[config.mk]
export PLATFORM = ihp-sg13g2
export DESIGN_NAME = pattern_det_param
export DESIGN_NICKNAME = d
export VERILOG_FILES = /design/src/rtl/pd_pkg.sv /design/src/rtl/pd_match_counter.sv /design/src/rtl/pattern_det_param.sv
export SDC_FILE = /design/constraint.sdc
export NUM_CORES = 1
export LEC_CHECK = 0
export ABC_AREA = 1
export BUFFER_PORTS_ARGS = -buffer_cell sg13g2_buf_2
export CAP_MARGIN = 40
export CELL_PAD_IN_SITES_DETAIL_PLACEMENT = 2
export CELL_PAD_IN_SITES_GLOBAL_PLACEMENT = 2
export CORE_MARGIN = 22
export CORE_UTILIZATION = 35
export CTS_BUF_LIST = sg13g2_buf_8 sg13g2_buf_16
export DETAILED_ROUTE_END_ITERATION = 6
export PLACE_DENSITY = 0.89
export RECOVER_POWER = 50
export SLEW_MARGIN = 20
export SYNTH_ARGS = -nofsm -noshare
export SYNTH_HDL_FRONTEND = slang
export SYNTH_SLANG_ARGS = --single-unit
[constraint.sdc]
create_clock -name clk -period 2.35 [get_ports clk]
set_input_delay 0.3525 -clock clk [delete_from_list [all_inputs] [get_ports clk]]
set_output_delay 0.3525 -clock clk [all_outputs]
set_load 0.01 [all_outputs]
[src/rtl/pd_pkg.sv]
// Shared types and constants for the programmable pattern detector.
package pd_pkg;

   typedef enum logic {
      FILL  = 1'b0,
      ARMED = 1'b1
   } pd_state_e;

   // Legacy sequence 0,0,1,0,1 with the first-received symbol in bit 0
   localparam int unsigned PD_LEGACY_LEN = 5;
   localparam logic [PD_LEGACY_LEN-1:0] PD_LEGACY_PAT = 5'b10100;

   function automatic int unsigned pd_len_w(input int unsigned max_len);
      return $clog2(max_len + 1);
   endfunction

endpackage

[src/rtl/pd_match_counter.sv]
// Saturating match counter; an increment beats a coincident clear (result 1).
module pd_match_counter #(
   parameter int unsigned CNT_W = 16
) (
   input  logic             clk,
   input  logic             rst,
   input  logic             inc_i,
   input  logic             clr_i,
   output logic [CNT_W-1:0] cnt_o
);

   logic [CNT_W-1:0] cnt_q, cnt_d;

   always_comb begin
      cnt_d = cnt_q;
      if (inc_i) begin
         if (clr_i)       cnt_d = CNT_W'(1);
         else if (~&cnt_q) cnt_d = cnt_q + CNT_W'(1);
      end else if (clr_i) begin
         cnt_d = '0;
      end
   end

   always_ff @(posedge clk or negedge rst) begin
      if (!rst) cnt_q <= '0;
      else      cnt_q <= cnt_d;
   end

   assign cnt_o = cnt_q;

endmodule

[src/rtl/pattern_det_param.sv]
// Runtime-programmable sequence detector with overlap mode and match counter.
// Optional PD_MASK_EN adds a per-position don't-care mask (cfg_mask).
module pattern_det_param
   import pd_pkg::*;
#(
   parameter int unsigned SYM_W   = 1,
   parameter int unsigned MAX_LEN = 8,
   parameter int unsigned CNT_W   = 16,
   parameter int unsigned DEF_LEN = 5,
   parameter logic [MAX_LEN*SYM_W-1:0] DEF_PAT = (MAX_LEN*SYM_W)'('h14),
   localparam int unsigned LEN_W  = pd_len_w(MAX_LEN)
) (
   input  logic                     clk,
   input  logic                     rst,
   input  logic                     valid,
   input  logic [SYM_W-1:0]         in,
   input  logic                     mode_ovl,
   input  logic                     cfg_we,
   input  logic [LEN_W-1:0]         cfg_len,
   input  logic [MAX_LEN*SYM_W-1:0] cfg_pat,
`ifdef PD_MASK_EN
   input  logic [MAX_LEN-1:0]       cfg_mask,
`endif
   input  logic                     cnt_clr,
   output logic                     out,
   output logic [CNT_W-1:0]         match_cnt,
   output logic                     cfg_err
);

   logic [MAX_LEN-1:0][SYM_W-1:0] hist_q, hist_d, shifted;
   logic [MAX_LEN-1:0][SYM_W-1:0] pat_q, pat_d;
   logic [LEN_W-1:0]              len_q, len_d;
   logic [LEN_W-1:0]              fill_q, fill_d, fill_inc;
   pd_state_e                     state_q, state_d;
   logic                          out_q, out_d;
   logic                          err_q, err_d;
   logic [MAX_LEN-1:0]            mask;
   logic [SYM_W-1:0]              sel;
   logic                          hit, match_c, cfg_ok;

`ifdef PD_MASK_EN
   logic [MAX_LEN-1:0] mask_q, mask_d;

   always_ff @(posedge clk or negedge rst) begin
      if (!rst) mask_q <= '0;
      else      mask_q <= mask_d;
   end

   always_comb begin
      mask_d = mask_q;
      if (cfg_we && cfg_ok) mask_d = cfg_mask;
   end

   assign mask = mask_q;
`else
   assign mask = '0;
`endif

   assign shifted  = {hist_q[MAX_LEN-2:0], in};
   assign fill_inc = (fill_q == LEN_W'(MAX_LEN)) ? fill_q : fill_q + LEN_W'(1);
   assign cfg_ok   = (cfg_len != '0) && (cfg_len <= LEN_W'(MAX_LEN));

   // Pattern position k lines up with the symbol of age len-1-k (age 0 = newest)
   always_comb begin
      hit = 1'b1;
      sel = '0;
      for (int unsigned k = 0; k < MAX_LEN; k++) begin
         sel = '0;
         for (int unsigned a = 0; a < MAX_LEN; a++) begin
            if (a + k + 32'd1 == 32'(len_q)) sel = shifted[a];
         end
         if ((k < 32'(len_q)) && !mask[k] && (sel != pat_q[k])) hit = 1'b0;
      end
   end

   assign match_c = valid && !cfg_we && hit &&
                    ((state_q == ARMED) || (32'(fill_q) + 32'd1 >= 32'(len_q)));

   always_comb begin
      hist_d  = hist_q;
      pat_d   = pat_q;
      len_d   = len_q;
      fill_d  = fill_q;
      state_d = state_q;
      err_d   = err_q;
      out_d   = 1'b0;
      if (cfg_we) begin
         fill_d  = '0;
         state_d = FILL;
         if (cfg_ok) begin
            len_d = cfg_len;
            pat_d = cfg_pat;
            err_d = 1'b0;
         end else begin
            err_d = 1'b1;
         end
      end else if (valid) begin
         hist_d = shifted;
         out_d  = match_c;
         if (match_c && !mode_ovl) begin
            fill_d  = '0;
            state_d = FILL;
         end else begin
            fill_d  = fill_inc;
            state_d = (32'(fill_inc) >= 32'(len_q)) ? ARMED : FILL;
         end
      end
   end

   always_ff @(posedge clk or negedge rst) begin
      if (!rst) begin
         hist_q  <= '0;
         pat_q   <= DEF_PAT;
         len_q   <= LEN_W'(DEF_LEN);
         fill_q  <= '0;
         state_q <= FILL;
         out_q   <= 1'b0;
         err_q   <= 1'b0;
      end else begin
         hist_q  <= hist_d;
         pat_q   <= pat_d;
         len_q   <= len_d;
         fill_q  <= fill_d;
         state_q <= state_d;
         out_q   <= out_d;
         err_q   <= err_d;
      end
   end

   pd_match_counter #(.CNT_W(CNT_W)) u_cnt (
      .clk   (clk),
      .rst   (rst),
      .inc_i (match_c),
      .clr_i (cnt_clr),
      .cnt_o (match_cnt)
   );

   assign out     = out_q;
   assign cfg_err = err_q;

endmodule

==> results_dict.tcl, run 1 <==
set metrics [dict create \
    port_buffers 36 \
    r2r_start "len_q[0]" \
    drv_fanout 0 \
    num_vias 2759 \
    antenna_found_initial 0 \
    clockBufferDepth 2 \
    cts_resized 0 \
    min_to "pat_q[4]" \
    clock.fmax_ghz 0.472 \
    cts_setup_buffers 0 \
    worst-setup-path-type "flip-flop to flip-flop" \
    cellLeakagePower_uw 0.539 \
    die_h_microns 165 \
    synth_cells 394 \
    gp_congestion 0.513 \
    hp-start "pat_q[4]" \
    synth_nets 413 \
    drc_errors 0 \
    clock_skew_ps 4.39 \
    min_path_cells 2 \
    min_period_over_period_pct 90.2 \
    tritoncts "done" \
    cts_root_buf "buf_8" \
    grt_pass1_vias 3015 \
    synthToLayoutAreaGrowth_pct 10.2 \
    multi_input_area_sq_um 2710 \
    wl_mm 12.3 \
    ant_nets 0 \
    ys_ff_latch 42 \
    num_antenna_cells 0 \
    layout.core_utilization_pct 39.8 \
    die-area_sq_um 27100 \
    cp.arrival_ps 2180 \
    h-tree-depth 3 \
    ff2ff_path_depth 19 \
    first_pass_iters 4 \
    cp-end-kind "flip-flop" \
    ios 37 \
    cts_hold_buf 0 \
    syn_area_per_cell_sq_um 12.9 \
    worst_r2r_endpoint "u_cnt.cnt_o[9]" \
    grt_max_degree 9 \
    final_common_cell "nand2_1" \
    max_cap_violations 0 \
    rrSetupSlack_ps 230 \
    wl_per_cell_microns 27.1 \
    ys_warn_count 1 \
    maxSlewViolCount 0 \
    crit_fanout 8 \
    tightest_slew_ps 305 \
    die_x_microns 165 \
    clk_pin_slew_ps 30 \
    syn-cell-area_sq_um 5100 \
    vdd_drop_max_mv 11.4 \
    powerDensity_nw_per_um2 339 \
    cts_buffers 9 \
    grt_pass1_wl_mm 19.6 \
    fin_area_sq_um 5620 \
    core_area_sq_um 14100 \
    dpl_cell_area_sq_um 5410 \
    worstPathRequired_ps 2410 \
    grt_setup_unrepaired "no" \
    hold_violations 0 \
    initial_core_util_pct 36.1 \
    worst_setup_path_start_kind "flip-flop" \
    final-setup-viol-count 0 \
    n_tap_cell 0 \
    layout_common_cells "121 x nand2_1, 42 x dfrbpq_1, 41 x nor2_1, 39 x nand3_1, 39 x inv_1" \
    cts.sinks 42 \
    period_minus_slack_ps 2120 \
    drtIter0Drc 108 \
    drive_gt1_share_pct 11.0 \
    grt_overflow 0 \
    hp-class "flip-flop to flip-flop" \
    grt_usage_pct 6.43 \
    fillers 1020 \
    vias_per_cell 6.09 \
    clock_latency_ps 180 \
    seq_area_sq_um 2060 \
    nNetsFinal 468 \
    synthFlopType "dfrbpq_1" \
    post-dp-hpwl_mm 9.68 \
    power_uw 1910 \
    synth_seq_area_share_pct 40.3 \
    synth_cell_type_count 26 \
    status "finished clean" \
    rows 31 \
    maxSlewHeadroom_pct 87.8 \
    tns_ps 0 \
]
stage by stage:
stage                     worst slack (ps)  hold WS [ps]  std cells
after CTS                             61.5           306        453
after detailed placement              92.4           304        438
final                                  230           309        453
after global routing                  14.4           299        453
after floorplan                        726           272        394
after global placement                 181           283        438
worst max-delay path: stages (launching register included):
cell	delay (ps)
dfrbpq_1	260
buf_1	150
nand2_1	160
nor2_2	180
nand2_1	80
o21ai_1	100
nor2_1	70
nand2_1	50
xnor2_1	90
nand2_1	60
nand2_1	50
nand2_1	50
nand2_1	40
nand2_1	80
nand2_2	60
nand2_2	70
nor2_2	180
buf_2	180
nand2_1	60
nand2_1	40
layout make-up:
cell class / count / area share, %
timing repair buffer: 53 / 7.39
inverter: 36 / 3.58
multi-input combinational: 307 / 48.1
sequential: 42 / 36.6
clock inverter: 6 / 0.581
clock buffer: 9 / 3.77
state kept, by name, indices dropped and copies added (netlist names):
name	cells
pat_q	8
u_cnt.cnt_o	16
fill_q	4
hist_q	7
cfg_err	1
len_q	4
state_q	1
out	1
report_power, final:
group	switching (uW)	internal, uW
combinational	198	104
clock	207	289
sequential	57.1	1050
total	462	1440
worst max-delay path by stage:
stage	from	end	slack, ps	cells past startpoint
after global placement	len_q[0]	u_cnt.cnt_o[5]	180	19
after global routing	len_q[0]	u_cnt.cnt_o[6]	10	19
after CTS	len_q[0]	u_cnt.cnt_o[4]	60	19
after floorplan	u_cnt.cnt_o[0]	u_cnt.cnt_o[2]	730	18
after detailed placement	len_q[0]	u_cnt.cnt_o[6]	90	19
final	len_q[0]	u_cnt.cnt_o[9]	230	19
per-layer routing:
metal | vias up | GRT usage (%) | wire length [microns]
Metal1 | 1409 | - | -
Metal2 | 1300 | 17.4 | 6870
Metal3 | 50 | 9.30 | 5060
Metal4 | 0 | 0 | 343
Metal5 | - | 0 | 0
cells by family after synthesis:
kind of cell,share of synthesized area [%]
AOI/OAI and AO/OA,9.03
xor gates and xnor gates,5.97
buffers and inverters,6.79
DFF,40.3
muxes,0.711
and+or+nand+nor,37.2
synth_stat cells (6+ instances only):
library cell	n	share of area, %
nand2_1	121	17
xor2_1	10	2.8
nand2_2	8	1.7
inv_1	33	3.5
xnor2_1	11	3.1
nand3_1	39	6.9
a21oi_1	10	1.8
dfrbpq_1	42	40
o21ai_1	32	5.7
a22oi_1	6	1.3
nor2_1	43	6.1
Note: power is estimated with default switching activity, not from simulation.
==> run 2, diff against run 1 <==
CORE_ASPECT_RATIO = 1.5   (was not set)
CORE_UTILIZATION = 39   (was 35)
PLACE_DENSITY = 0.95   (was 0.89)
==> results_dict.tcl, run 2 (same netlist as run 1, synthesis figures left out) <==
set metrics [dict create \
    max_cap_violations 0 \
    powerDensity_nw_per_um2 340 \
    drc_errors 0 \
    cellLeakagePower_uw 0.445 \
    synthToLayoutAreaGrowth_pct 11.3 \
    grt_pass1_vias 2955 \
    rows 36 \
    hp-class "input port to flip-flop" \
    min_period_over_period_pct 91.1 \
    fillers 900 \
    clock_latency_ps 180 \
    crit_fanout 8 \
    num_antenna_cells 0 \
    die_x_microns 137 \
    ant_nets 0 \
    cp-end-kind "flip-flop" \
    clock.fmax_ghz 0.467 \
    gp_congestion 0.509 \
    grt_max_degree 9 \
    maxSlewHeadroom_pct 87.2 \
    hp-start "cfg_pat[4]" \
    drive_gt1_share_pct 11.8 \
    status "finished clean" \
    dpl_cell_area_sq_um 5400 \
    final_common_cell "nand2_1" \
    clockBufferDepth 2 \
    drtIter0Drc 184 \
    vdd_drop_max_mv 3.60 \
    tightest_slew_ps 320 \
    seq_area_sq_um 2060 \
    core_area_sq_um 12700 \
    tritoncts "done" \
    nNetsFinal 474 \
    port_buffers 36 \
    hold_violations 0 \
    layout_common_cells "119 x nand2_1, 42 x nor2_1, 41 x dfrbpq_1, 40 x buf_1" \
    worstPathRequired_ps 2410 \
    wl_mm 14.0 \
    tns_ps 0 \
    cts.sinks 42 \
    die_h_microns 184 \
    fin_area_sq_um 5680 \
    final-setup-viol-count 0 \
    maxSlewViolCount 0 \
    h-tree-depth 3 \
    num_vias 2913 \
    cts_buffers 9 \
    ios 37 \
    vias_per_cell 6.35 \
    period_minus_slack_ps 2140 \
    worst-setup-path-type "flip-flop to flip-flop" \
    startpoint "len_q[1]" \
    cts_root_buf "buf_8" \
    clock_skew_ps 5.58 \
    r2r_start "len_q[1]" \
    grt_usage_pct 7.59 \
    n_tap_cell 0 \
    clk_pin_slew_ps 30 \
    largest_register_ffs 16 \
    worst_setup_path_start_kind "flip-flop" \
    post-dp-hpwl_mm 10.3 \
    die-area_sq_um 25300 \
    antenna_found_initial 0 \
    wl_per_cell_microns 30.5 \
    grt_pass1_wl_mm 21.1 \
    first_pass_iters 4 \
    grt_overflow 0 \
    multi_input_area_sq_um 2710 \
    drv_fanout 0 \
    initial_core_util_pct 40.3 \
    cp.arrival_ps 2200 \
]
[run 2: cell types whose count changed in the layout (fill, tap and decap cells not counted), sizes merged]
cell,change
buf,+6
[run 2: layout make-up]
type                    instances  share of cell area, %
clock inverters                 6                  0.575
inverters                      36                   3.55
flip-flops and latches         42                   36.3
multi-input cells             307                   47.7
repair buffers                 59                   8.15
clock buffers                   9                   3.74
[run 2: report_power, final]
part | total, uW | switching (uW) | internal (uW)
clock network | 497 | 207 | 289
logic | 323 | 217 | 106
registers | 1110 | 60.7 | 1050
[run 2: what timing repair did]
item	in CTS	in global routing
setup endpoints to repair	8	16
pin swaps	0	1
cloned	0	0
setup buffers	1	6
hold buffers	0	0
gates resized for setup	0	5
[run 2: final timing paths]
check	end	slack, ps	depth (start not counted)
max in group asynchronous	u_cnt.cnt_o[7]	1300	3
min	pat_q[4]	300	2
max reg2reg	u_cnt.cnt_o[3]	210	18
min in group asynchronous	u_cnt.cnt_o[11]	470	1
min reg2reg	pat_q[4]	310	2
max	u_cnt.cnt_o[3]	210	18
[run 2: metrics by stage]
step	hold WS (ps)	power (uW)	worst slack (ps)	util (%)	std cells
floorplan	272	1310	726	-	394
global placement	286	1410	145	42.6	437
detailed placement	295	1430	17.4	42.6	437
CTS	296	1930	29.2	44.6	453
global route	288	2010	-28.6	44.8	459
finish	302	1930	209	44.8	459
[run 2: routing by layer]
| layer | vias to the layer above | wire (microns) | global-route usage (%) |
|---|---|---|---|
| Metal1 | 1423 | - | - |
| Metal2 | 1382 | 8210 | 23.0 |
| Metal3 | 108 | 4850 | 9.17 |
| Metal4 | 0 | 923 | 0.168 |
| Metal5 | - | 0 | 0 |
[run 2: worst max-delay path, stage by stage (launching register included)]
cell,delay (ps)
dfrbpq_1,280
inv_2,150
nor2_2,150
nand2_1,150
nor2_1,90
nor2_1,50
nand2_1,50
nor2_1,60
xor2_1,110
nand2_1,50
nand2_1,60
a21oi_1,120
nand2_1,90
nand2_2,50
nand2_2,80
nor2_2,150
buf_2,170
nand2_1,90
nand2_1,50
